## src/rtl/uart_pkg.sv

```systemverilog
// Shared definitions for the UART transmit path.
//   pacer_state_e  : states of the transmit pacer (IDLE, ISSUE, GAP).
//   FRAME_BITS     : bits per transmitter frame (start + 8 data + parity + stop).
//   min_gap_cycles : smallest legal strobe spacing for a given bit period.
package uart_pkg;

  localparam int unsigned FRAME_BITS = 11;

  typedef enum logic [1:0] {
    ST_IDLE  = 2'd0,
    ST_ISSUE = 2'd1,
    ST_GAP   = 2'd2
  } pacer_state_e;

  // The transmitter has no busy flag, so strobes must be at least one
  // full frame apart.
  function automatic int unsigned min_gap_cycles(input int unsigned clks_per_bit);
    return FRAME_BITS * clks_per_bit;
  endfunction

endpackage

```

## src/rtl/sync_fifo.sv

```systemverilog
// Parameterised single-clock FIFO.
//   clk_i, rstn_i   : clock, asynchronous active-low reset
//   push_i/push_dat_i : write request and data; ignored while full
//   pop_i           : read request; ignored while empty
//   rd_dat_o        : entry at the read pointer (valid when !empty_o)
//   full_o, empty_o, level_o : occupancy derived from the registered count
// Full/empty are judged on the registered count, so a push while full is
// dropped even if a pop happens in the same cycle.
module sync_fifo #(
  parameter  int WIDTH = 8,
  parameter  int DEPTH = 16,
  localparam int AW    = $clog2(DEPTH),
  localparam int LW    = AW + 1
) (
  input  logic             clk_i,
  input  logic             rstn_i,
  input  logic             push_i,
  input  logic [WIDTH-1:0] push_dat_i,
  input  logic             pop_i,
  output logic [WIDTH-1:0] rd_dat_o,
  output logic             full_o,
  output logic             empty_o,
  output logic [LW-1:0]    level_o
);

  logic [WIDTH-1:0] mem_q [DEPTH];
  logic [AW-1:0]    wptr_q, wptr_d;
  logic [AW-1:0]    rptr_q, rptr_d;
  logic [LW-1:0]    count_q, count_d;
  logic             push_ok;
  logic             pop_ok;

  assign full_o   = (count_q == LW'(DEPTH));
  assign empty_o  = (count_q == '0);
  assign level_o  = count_q;
  assign rd_dat_o = mem_q[rptr_q];

  assign push_ok = push_i & ~full_o;
  assign pop_ok  = pop_i & ~empty_o;

  // DEPTH is a power of two, so pointers wrap by plain overflow.
  always_comb begin
    wptr_d  = wptr_q + AW'(push_ok);
    rptr_d  = rptr_q + AW'(pop_ok);
    count_d = count_q + LW'(push_ok) - LW'(pop_ok);
  end

  always_ff @(posedge clk_i or negedge rstn_i) begin
    if (!rstn_i) begin
      wptr_q  <= '0;
      rptr_q  <= '0;
      count_q <= '0;
    end else begin
      wptr_q  <= wptr_d;
      rptr_q  <= rptr_d;
      count_q <= count_d;
    end
  end

  // Storage needs no reset: the count marks which entries are live.
  always_ff @(posedge clk_i) begin
    if (push_ok) mem_q[wptr_q] <= push_dat_i;
  end

endmodule

```

## src/rtl/uart_tx_buffer.sv

```systemverilog
// Byte buffer and pacing engine in front of the UART transmitter.
//   sys_clk_i, sys_rstn_i : clock, asynchronous active-low reset
//   push_i/push_dat_i     : single-cycle byte push from the CPU
//   clr_ovf_i             : clears the sticky overflow flag
//   full_o/empty_o/level_o: FIFO occupancy
//   ovf_o                 : sticky, set when a push was dropped
//   uart_wr_o/uart_dat_o  : one-cycle write strobe and held data
//   dbg_state_o           : current pacer state
// The pacer issues one byte, then waits GAP_CYCLES cycles (strobe edge to
// strobe edge) before the next, covering one transmitter frame.
module uart_tx_buffer
  import uart_pkg::*;
#(
  parameter  int DEPTH      = 16,
  parameter  int GAP_CYCLES = 1024,
  localparam int LW         = $clog2(DEPTH) + 1,
  localparam int CW         = $clog2(GAP_CYCLES)
) (
  input  logic          sys_clk_i,
  input  logic          sys_rstn_i,
  input  logic          push_i,
  input  logic [7:0]    push_dat_i,
  input  logic          clr_ovf_i,
  output logic          full_o,
  output logic          empty_o,
  output logic [LW-1:0] level_o,
  output logic          ovf_o,
  output logic          uart_wr_o,
  output logic [7:0]    uart_dat_o,
  output pacer_state_e  dbg_state_o
);

  pacer_state_e  state_q, state_d;
  logic          uart_wr_q, uart_wr_d;
  logic [7:0]    uart_dat_q, uart_dat_d;
  logic [CW-1:0] gap_cnt_q, gap_cnt_d;
  logic          ovf_q, ovf_d;
  logic          pop;
  logic [7:0]    fifo_rd_dat;

  sync_fifo #(
    .WIDTH (8),
    .DEPTH (DEPTH)
  ) u_fifo (
    .clk_i      (sys_clk_i),
    .rstn_i     (sys_rstn_i),
    .push_i     (push_i),
    .push_dat_i (push_dat_i),
    .pop_i      (pop),
    .rd_dat_o   (fifo_rd_dat),
    .full_o     (full_o),
    .empty_o    (empty_o),
    .level_o    (level_o)
  );

  // The pop lands on the same edge that registers the strobe.
  assign pop = (state_q == ST_ISSUE);

  // Set wins over clear so a drop in the clearing cycle is not lost.
  always_comb begin
    ovf_d = ovf_q;
    if (push_i && full_o) ovf_d = 1'b1;
    else if (clr_ovf_i)   ovf_d = 1'b0;
  end

  // GAP loads GAP_CYCLES-2: with the ISSUE cycle and the terminal-count
  // cycle this gives exactly GAP_CYCLES between strobe rising edges.
  always_comb begin
    state_d    = state_q;
    uart_wr_d  = 1'b0;
    uart_dat_d = uart_dat_q;
    gap_cnt_d  = gap_cnt_q;
    case (state_q)
      ST_IDLE: begin
        if (!empty_o) state_d = ST_ISSUE;
      end
      ST_ISSUE: begin
        uart_wr_d  = 1'b1;
        uart_dat_d = fifo_rd_dat;
        gap_cnt_d  = CW'(GAP_CYCLES - 2);
        state_d    = ST_GAP;
      end
      ST_GAP: begin
        if (gap_cnt_q == '0) state_d = empty_o ? ST_IDLE : ST_ISSUE;
        else                 gap_cnt_d = gap_cnt_q - CW'(1);
      end
      default: state_d = ST_IDLE;
    endcase
  end

  always_ff @(posedge sys_clk_i or negedge sys_rstn_i) begin
    if (!sys_rstn_i) begin
      state_q    <= ST_IDLE;
      uart_wr_q  <= 1'b0;
      uart_dat_q <= 8'h00;
      gap_cnt_q  <= '0;
      ovf_q      <= 1'b0;
    end else begin
      state_q    <= state_d;
      uart_wr_q  <= uart_wr_d;
      uart_dat_q <= uart_dat_d;
      gap_cnt_q  <= gap_cnt_d;
      ovf_q      <= ovf_d;
    end
  end

  assign uart_wr_o   = uart_wr_q;
  assign uart_dat_o  = uart_dat_q;
  assign ovf_o       = ovf_q;
  assign dbg_state_o = state_q;

endmodule

```

## config.mk

```make
export PLATFORM = asap7
export DESIGN_NAME = uart_tx_buffer
export DESIGN_NICKNAME = d
export VERILOG_FILES = /design/src/rtl/uart_pkg.sv /design/src/rtl/sync_fifo.sv /design/src/rtl/uart_tx_buffer.sv
export SDC_FILE = /design/constraint.sdc
export NUM_CORES = 1
export LEC_CHECK = 0
export BUFFER_PORTS_ARGS = -buffer_cell BUFx4_ASAP7_75t_R
export CAP_MARGIN = 20
export CELL_PAD_IN_SITES_DETAIL_PLACEMENT = 0
export CELL_PAD_IN_SITES_GLOBAL_PLACEMENT = 1
export CORE_ASPECT_RATIO = 1.1
export CORE_MARGIN = 1
export CORE_UTILIZATION = 44
export CORNER = WC
export DETAILED_ROUTE_END_ITERATION = 12
export PLACE_DENSITY = 0.84
export SLEW_MARGIN = 30
export SYNTH_ARGS = -nofsm -noshare
export SYNTH_HDL_FRONTEND = slang
export SYNTH_SLANG_ARGS = --single-unit
```

## constraint.sdc

```tcl
# times in ps, capacitances in fF
create_clock -name sys_clk_i -period 833 [get_ports sys_clk_i]
set_input_delay 249.9 -clock sys_clk_i [delete_from_list [all_inputs] [get_ports sys_clk_i]]
set_output_delay 249.9 -clock sys_clk_i [all_outputs]
set_load 10 [all_outputs]
```

==> impl_metrics.ini, run 1 <==
[clocking]
clk_pin_slew_worst_paths_ps = 26
clock_latency_ps = 126
hold_buffers = 0
cts_buffers = 17
cts.path.max_buffers = 2
cts_resized = 0
cts_tree = built
postCtsSetupBuffers = 0
cts_sinks = 163
root_buffer = BUFx4
h-tree-depth = 4

[logic_synthesis]
yosysSeqAreaShare = 0.444
synth_warnings = 1
ys_ff_latch = 163
syn_avg_cell_area_sq_um = 0.137
synthFlopType = DFFHQNx1
synthCells = 834
synth.distinct_cells = 37
syn-cell-area_sq_um = 114
synthArstFlopShare = 0.215

[drt]
ant_nets = 0
wl_m3_um = 1050
firstDrtPassIters = 3
drt_iter0_drc = 127
wl_m2_um = 862
drcViolationCount = 0
routed_wl_um = 2120
wl_per_cell_um = 2.10
wl_m4_um = 183
via_per_inst = 7.16
vias = 7233

[sta]
fin_setup_tns_ps = 0
whs_ps = 92.3
finalSetupViolations = 0
period_share = 0.827
fmax_ghz = 1.45
period_needed_ps = 689
worst_slew_pin_slew_ps = 212
fin_skew_ps = 9.49
relSlewSlack = 0.338
hold_violations = 0
slew_violations = 0
rsz0062_at_grt = no

[die]
io_pins = 31
die_y_um = 18.9
initial_utilization = 0.445
dieArea_sq_um = 327
die-width_um = 17.3
core_area_sq_um = 256
num_rows = 62

[place]
dp_hpwl_um = 1430
numPlacedInstances = 977
io_buffer_count = 30
globalplace.congestion = 0.554

[setup_path]
path_class = flip-flop to output port
slowest_delay_ps = 133
end_kind = output port
cp.required_ps = 583
cp_num_buf_inv = 2
worstPathCellList = AND4x2 > NAND2x1 > INVx2 > BUFx4
worstPathArrival_ps = 439
crit_slowest_cell = DFFASRHQNx1
cp_top_family = flip-flops
critPathMaxFanout = 8
worst_setup_path_start_kind = flip-flop

[outcome]
status = complete, no violations

[grt]
grt_pass1_vias = 6330
gr-total-overflow = 0
grt_first_pass_wirelength_um = 3270
grt_start_max_net_pins = 71
grt_use_total = 0.0784

[finish]
fin_nets = 887
n_antenna_cell = 0
fin_cells = 1010
drive_above_1_share = 0.287
fill_cells = 1231
fin_util = 0.484
areaGrowthSynthToFinish_pct = 8.70

[worst_hold_path]
hold_class = flip-flop to flip-flop

[flow_run]
maxCapViolCount = 0

[power_and_ir_drop]
irDropWorstVdd_mv = 3.05
power_density_nw_per_um2 = 6540
p_leak_nw = 1430
==> worst paths after layout <==
kind	from	end	slack, ps	depth (start not counted)
setup / recovery	u_fifo.level_o[1]$_DFF_PN0_	empty_o	144	4
hold / removal	gap_cnt_q[9]$_DFFE_PN0P_	gap_cnt_q[9]$_DFFE_PN0P_	92	1
setup reg to reg	u_fifo.level_o[1]$_DFF_PN0_	u_fifo.level_o[4]$_DFF_PN0_	187	11
hold reg to reg	gap_cnt_q[9]$_DFFE_PN0P_	gap_cnt_q[9]$_DFFE_PN0P_	92	1
max in group asynchronous	sys_rstn_i	gap_cnt_q[7]$_DFFE_PN0P_	638	1
min in group asynchronous	sys_rstn_i	ovf_o$_DFFE_PN0P_	143	1
==> placed cells by master, fill, tap and decap left out, drive strengths merged, types with 12 or more instances in the layout <==
cell	instances
AND4	12
AO21	87
BUF	85
DFFASRHQN	35
DFFHQN	128
INV	70
NAND2	115
NOR2	83
OA21	57
OA211	32
OAI21	27
OR2	25
OR4	22
TIEHI	35
==> sequential cells by signal, indices dropped and copies added (netlist names) <==
register / cells
gap_cnt_q: 10
uart_dat_o: 8
u_fifo.level_o: 5
u_fifo.wptr_q: 4
uart_wr_o: 1
u_fifo.rptr_q: 4
ovf_o: 1
u_fifo.mem_q: 128
dbg_state_o: 2
==> area by class of cell <==
cell class	count	area, sq um	share of cell area
clock buffers	23	4.61	0.0372
clock inverters	8	1.17	0.00942
inverters	64	2.92	0.0235
multi-input cells	531	52.7	0.425
flip-flops and latches	163	50.6	0.408
well taps	124	3.62	0.0292
tie cells	35	1.53	0.0124
repair buffers	62	6.77	0.0546
==> synth_stat cells, types with 2 or more instances <==
library cell,count,area (sq um)
INVx2,4,0.233
BUFx2,33,2.41
BUFx12f,4,1.05
BUFx4f,4,0.467
DFFASRHQNx1,35,13.3
AOI21x1,2,0.233
AND5x2,3,0.875
XNOR2x2,11,1.76
AO222x2,8,1.40
OA21x2,57,5.82
AND3x1,9,0.787
OA211x2,32,3.73
OR4x1,22,2.25
NAND2x1,115,10.1
OR5x1,6,0.700
AND5x1,2,0.233
OR3x1,6,0.525
INVx1,59,2.58
AND4x1,11,1.12
DFFHQNx1,128,37.3
OR2x2,25,2.19
BUFx3,19,1.66
AND2x2,11,0.962
AO33x2,7,1.02
NOR2x1,83,7.26
OAI21x1,27,3.15
AO32x1,2,0.233
AO21x1,87,7.61
BUFx6f,14,2.04
==> through the flow <==
stage	power, mW	setup slack, ps	cell area [sq um]
2_1_floorplan	0.623	181	115
3_3_place_gp	0.641	178	115
3_5_place_dp	0.650	168	117
4_1_cts	0.811	144	123
5_1_grt	0.834	128	124
6_report	0.810	144	124
==> routing by layer <==
metal	up-vias	part of all wire	global-route usage
M1	2838	-	-
M2	4030	0.41	0.191
M3	337	0.49	0.158
M4	28	0.086	0.0175
M5	0	0.014	0.0155
M6	0	0	0
M7	-	0	0
==> power breakdown <==
| part | internal [mW] | total, mW | switching [mW] |
|---|---|---|---|
| clock network | 0.0942 | 0.165 | 0.0704 |
| logic | 0.148 | 0.253 | 0.104 |
| registers | 0.323 | 0.392 | 0.0688 |
| total | 0.565 | 0.810 | 0.244 |
==> cell families (layout without fill, tap and decap cells) <==
kind of cell               Yosys count  count (layout)  share of synthesized area
xor gates and xnor gates            12              12                     0.0169
adders and majority gates            1               1                    0.00179
DFF                                163             163                      0.444
and+or+nand+nor                    294             294                      0.238
buffers and inverters              139             157                     0.0934
AOI/OAI and AO/OA                  224             224                      0.206
other                                1              35                   0.000384
==> worst register-to-register path, stage by stage (launching register included) <==
cell         delay (ps)
DFFASRHQNx1         133
AND4x2               81
NAND2x1              29
INVx2                18
OR3x1                56
XNOR2x2              71
AND2x2               34
FAx1                 52
AND4x1               63
INVx1                13
AND2x2               30
XNOR2x2              42
Power figures use the tool's default switching activity.
==> inputs of run 2 (changes only) <==
Settings changed: ABC_AREA set to 1, PLACE_DENSITY 0.84 to 0.87.
Clock period 833 ps to 606 ps, I/O delays scaled along.
==> impl_metrics.ini, run 2 <==
[clocking]
clock_latency_ps = 126
cts_tree = built
cts_buffers = 17
root_buffer = BUFx4
cts_sinks = 163
clk_pin_slew_worst_paths_ps = 27
h-tree-depth = 4
cts.path.max_buffers = 2
hold_buffers = 0

[logic_synthesis]
synthCells = 939
syn-cell-area_sq_um = 123
synth.distinct_cells = 35
synthArstFlopShare = 0.215
synthTopCellsByArea = DFFHQNx1 30%, OAI21x1 13%, DFFASRHQNx1 11%
yosysSeqAreaShare = 0.411
ys_ff_latch = 163
synth.top_cell.area_share = 0.303
syn_avg_cell_area_sq_um = 0.131
synth_common_cells = 141 x OAI21x1, 128 x DFFHQNx1, 127 x INVx1
synth_warnings = 1
synthFlopType = DFFHQNx1
post-synth-top-count-cell = OAI21x1
synth_top_area_cell = DFFHQNx1

[finish]
areaGrowthSynthToFinish_pct = 8.55
layout_commonest_cell = OAI21x1
n_antenna_cell = 0
drive_above_1_share = 0.205
top_register = u_fifo.mem_q
final_cell_mix = 141 x OAI21x1, 128 x DFFHQNx1, 123 x INVx1, 102 x AO21x1, 80 x NAND2x1
fin_nets = 1000
stdcell_area_sq_um = 134
largest_register_ffs = 128

[setup_path]
end_kind = output port
worstSetupStartpoint = u_fifo.level_o[3]$_DFF_PN0_
worstPathArrival_ps = 404
endpoint = full_o
timing.rr.end = u_fifo.level_o[4]$_DFF_PN0_
critPathMaxFanout = 4
reg2reg_depth = 11
path_class = flip-flop to output port
cp.required_ps = 424
r2r_setup_slack_ps = 42
r2r-start = u_fifo.level_o[3]$_DFF_PN0_
worst_setup_path_start_kind = flip-flop

[die]
core_area_sq_um = 274
die_y_um = 19.5
die-width_um = 18.0
io_pins = 31
num_rows = 64
initial_utilization = 0.449
dieArea_sq_um = 351

[place]
globalplace.congestion = 0.573
place_area_sq_um = 127
place_ws_ps = 40.5
dp_hpwl_um = 1700
io_buffer_count = 30

[worst_hold_path]
hold_class = input port to asynchronous set/reset pin

[grt]
grt_start_max_net_pins = 73
grt_pass1_vias = 7041
gr-total-overflow = 0
grt_first_pass_wirelength_um = 3780
grt_use_total = 0.0851

[power_and_ir_drop]
power_density_nw_per_um2 = 8760
irDropWorstVdd_mv = 4.32
p_leak_nw = 1560

[sta]
fin_skew_ps = 8.19
whs_ps = 78.1
relSlewSlack = 0.331
rsz0062_at_grt = no
period_share = 0.967
fin_ws_ps = 19.8
hold_violations = 0
fmax_ghz = 1.71
period_needed_ps = 586
worst_slew_pin_slew_ps = 214
finalSetupViolations = 0
slew_violations = 0
fin_setup_tns_ps = 0

[drt]
wl_m2_um = 942
drcViolationCount = 0
ant_nets = 0
via_per_inst = 7.00
firstDrtPassIters = 3
routed_wl_um = 2410
wl_per_cell_um = 2.14
wl_m4_um = 212
wl_m3_um = 1220
vias = 7894
drt_iter0_drc = 126

[flow_run]
maxCapViolCount = 0

[outcome]
status = complete, no violations
[run 2: cell count changes in the layout (fill, tap and decap cells not counted), sizes merged, moves of 25 or more]
cell and change:
OAI21 +114, OA211 -30, NAND2 -29, OR2 -25, INV +67, AOI21 +29
[run 2: how the worst min path moves through the flow]
stage | end | from | cells past startpoint | slack, ps
2_1_floorplan | gap_cnt_q[3]$_DFFE_PN0P_ | gap_cnt_q[3]$_DFFE_PN0P_ | 1 | 87
3_3_place_gp | u_fifo.mem_q[6][4]$_DFFE_PP_ | u_fifo.mem_q[6][4]$_DFFE_PP_ | 3 | 89
3_5_place_dp | u_fifo.mem_q[12][5]$_DFFE_PP_ | u_fifo.mem_q[12][5]$_DFFE_PP_ | 3 | 90
4_1_cts | gap_cnt_q[4]$_DFFE_PN0P_ | sys_rstn_i | 1 | 78
5_1_grt | gap_cnt_q[2]$_DFFE_PN0P_ | sys_rstn_i | 1 | 75
6_report | gap_cnt_q[2]$_DFFE_PN0P_ | sys_rstn_i | 1 | 78
[run 2: repair_timing]
item,4_1_cts,5_1_grt
hold endpoints to repair,0,0
setup buffers,0,1
gates resized for setup,0,0
setup endpoints to repair,0,2
[run 2: routing by layer]
metal | global-route usage | part of all wire
M2 | 0.205 | 0.39
M3 | 0.171 | 0.50
M4 | 0.0175 | 0.088
M5 | 0.0193 | 0.018
M6 | 0 | 0
M7 | 0 | 0
[run 2: power breakdown]
| part | total, mW | switching, mW | leakage (nW) | internal (mW) |
|---|---|---|---|---|
| combinational | 0.434 | 0.247 | 962 | 0.186 |
| sequential | 0.493 | 0.0584 | 474 | 0.434 |
| clock | 0.245 | 0.102 | 119 | 0.142 |
[run 2: logic make-up after synthesis]
logic type / share of synthesized area
buffers and inverters: 0.111
AOI/OAI and AO/OA: 0.316
xor gates and xnor gates: 0.0156
adders and majority gates: 0.00166
and+or+nand+nor: 0.145
DFF: 0.411
other: 0.000355
[run 2: worst max-delay path, stage by stage, from the launching register on]
cell and delay [ps]:
DFFASRHQNx1 110, AND2x6 54, NAND2x2 28, NOR2x1 23, BUFx4 61
[run 2: metrics by stage]
step | instances | power (mW) | util
6_report | 1128 | 1.17 | 0.487
5_1_grt | 1128 | 1.21 | 0.487
4_1_cts | 1125 | 1.17 | 0.485
3_5_place_dp | 1093 | 0.934 | 0.462
3_3_place_gp | 1091 | 0.929 | 0.461
2_1_floorplan | 973 | 0.896 | -
[run 2: area by class of cell]
class                      instances  area (sq um)
fill                            1322           141
timing repair buffer              69          6.72
tie                               35          1.53
tap                              128          3.73
sequential                       163          50.6
clock buffer                      23          4.93
clock inverter                     9          1.36
inverter                         130          5.83
multi-input combinational        571          59.0
==> inputs of run 3 (changes only) <==
Settings changed: BUFFER_PORTS_ARGS -buffer_cell BUFx4_ASAP7_75t_R to -buffer_cell BUFx2_ASAP7_75t_R, CELL_PAD_IN_SITES_DETAIL_PLACEMENT 0 to not set, CELL_PAD_IN_SITES_GLOBAL_PLACEMENT 1 to not set, PLACE_DENSITY 0.87 to 0.75, TNS_END_PERCENT set to 20.
==> impl_metrics.ini, run 3 (same netlist as run 2, synthesis figures left out) <==
[drt]
drcViolationCount = 0
firstDrtPassIters = 3
routed_wl_um = 2380
wl_per_cell_um = 2.10
via_per_inst = 7.08
ant_nets = 0
drt_iter0_drc = 115
vias = 8023

[die]
dieArea_sq_um = 351
core_area_sq_um = 274
die-width_um = 18.0
die_y_um = 19.5
io_pins = 31
initial_utilization = 0.449
num_rows = 64

[setup_path]
cp_num_buf_inv = 1
critPathMaxFanout = 4
crit_slowest_cell = DFFASRHQNx1
r2r-start = u_fifo.level_o[3]$_DFF_PN0_
path_class = flip-flop to output port
end_kind = output port
timing.rr.end = u_fifo.level_o[4]$_DFF_PN0_
worstPathCellList = AND2x6 > NAND2x2 > NOR2x2 > BUFx2
cp.required_ps = 424
slowest_delay_ps = 116
r2r_setup_slack_ps = 47
cp_top_family = flip-flops
worstPathArrival_ps = 409
reg2reg_depth = 11
worst_setup_path_start_kind = flip-flop

[clocking]
clk_pin_slew_worst_paths_ps = 25
h-tree-depth = 4
cts_resized = 0
clock_latency_ps = 127
postCtsSetupBuffers = 0
cts_sinks = 163
hold_buffers = 0
cts_tree = built
root_buffer = BUFx4
cts.path.max_buffers = 2
cts_buffers = 17

[worst_hold_path]
hold_class = input port to asynchronous set/reset pin

[sta]
fmax_ghz = 1.69
worst_slew_pin_slew_ps = 207
fin_ws_ps = 14.8
hold_violations = 0
relSlewSlack = 0.354
rsz0062_at_grt = no
period_needed_ps = 591
finalSetupViolations = 0
slew_violations = 0
fin_skew_ps = 9.44
fin_setup_tns_ps = 0
period_share = 0.976

[power_and_ir_drop]
p_total_mw = 1.16
p_sw_frac = 0.348
p_comb_frac = 0.370
p_int_uw = 752
p_sw_uw = 402
seq_power_share = 0.428
p_leak_nw = 1530
clockPowerShare = 0.202
power_density_nw_per_um2 = 8700
irDropWorstVdd_mv = 4.42

[finish]
areaGrowthSynthToFinish_pct = 7.78
fill_cells = 1342
layout_commonest_cell = OAI21x1
fin_nets = 1005
final_cell_mix = 141 x OAI21x1, 128 x DFFHQNx1, 125 x INVx1, 102 x AO21x1, 80 x NAND2x1
fin_util = 0.484
largest_register_ffs = 128
multiInputGateArea_sq_um = 59.0
top_register = u_fifo.mem_q
ff_latch_area_sq_um = 50.6
n_antenna_cell = 0
drive_above_1_share = 0.207

[place]
dp_hpwl_um = 1650
place_ws_ps = 51.9
globalplace.congestion = 0.561
io_buffer_count = 30

[flow_run]
maxCapViolCount = 0

[grt]
gr-total-overflow = 0
grt_pass1_vias = 7138
grt_use_total = 0.0833
grt_first_pass_wirelength_um = 3710
grt_start_max_net_pins = 73

[outcome]
status = complete, no violations
[run 3: cell count changes in the layout (fill, tap and decap cells not counted)]
| cell | change |
|---|---|
| BUFx3 | +6 |
| INVx5 | +1 |
| BUFx2 | +26 |
| INVx3 | +2 |
| BUFx10 | -2 |
| BUFx4f | +2 |
| BUFx6f | +2 |
| INVx2 | -1 |
| BUFx8 | +1 |
| CKINVDCx5p33 | -2 |
| INVx6 | -2 |
| BUFx4 | -30 |
| INVx1 | +2 |
[run 3: metal layers]
metal	wire length (um)	GRT usage	part of all wire
M6	0	0	0
M5	40	0.0169	0.017
M4	235	0.0187	0.099
M7	0	0	0
M3	1220	0.175	0.51
M2	878	0.193	0.37
[run 3: final cells by class]
type / count / area share
Clock buffer: 23 / 0.0362
Clock inverter: 9 / 0.00582
Inverter: 130 / 0.0438
Multi-Input combinational cell: 571 / 0.444
Sequential cell: 163 / 0.381
Tap cell: 128 / 0.0281
Tie cell: 35 / 0.0115
Timing Repair Buffer: 74 / 0.0489
[run 3: worst max path at each step]
stage | startpoint | depth (start not counted) | end
after floorplan | dbg_state_o[1]$_DFFE_PN0P_ | 11 | u_fifo.level_o[4]$_DFF_PN0_
final | u_fifo.level_o[2]$_DFF_PN0_ | 4 | empty_o
after detailed placement | u_fifo.level_o[2]$_DFF_PN0_ | 11 | u_fifo.level_o[4]$_DFF_PN0_
after CTS | u_fifo.level_o[2]$_DFF_PN0_ | 4 | full_o
after global routing | u_fifo.level_o[2]$_DFF_PN0_ | 4 | full_o
after global placement | u_fifo.level_o[2]$_DFF_PN0_ | 11 | u_fifo.level_o[4]$_DFF_PN0_
[run 3: power groups by stage]
stage,sequential (mW),clock [mW],combinational [mW]
floorplan,0.493,0,0.403
detailed placement,0.503,0,0.425
finish,0.495,0.233,0.427
global route,0.500,0.242,0.450
global placement,0.502,0,0.421
CTS,0.495,0.234,0.426
[run 3: per-stage QoR]
step / hold WS [ps] / cells / instance area, sq um
6_report: 53.3 / 1133 / 133
5_1_grt: 46.5 / 1133 / 133
4_1_cts: 88.6 / 1125 / 131
3_5_place_dp: 89.9 / 1093 / 126
3_3_place_gp: 89.2 / 1091 / 126
2_1_floorplan: 87.2 / 973 / 125
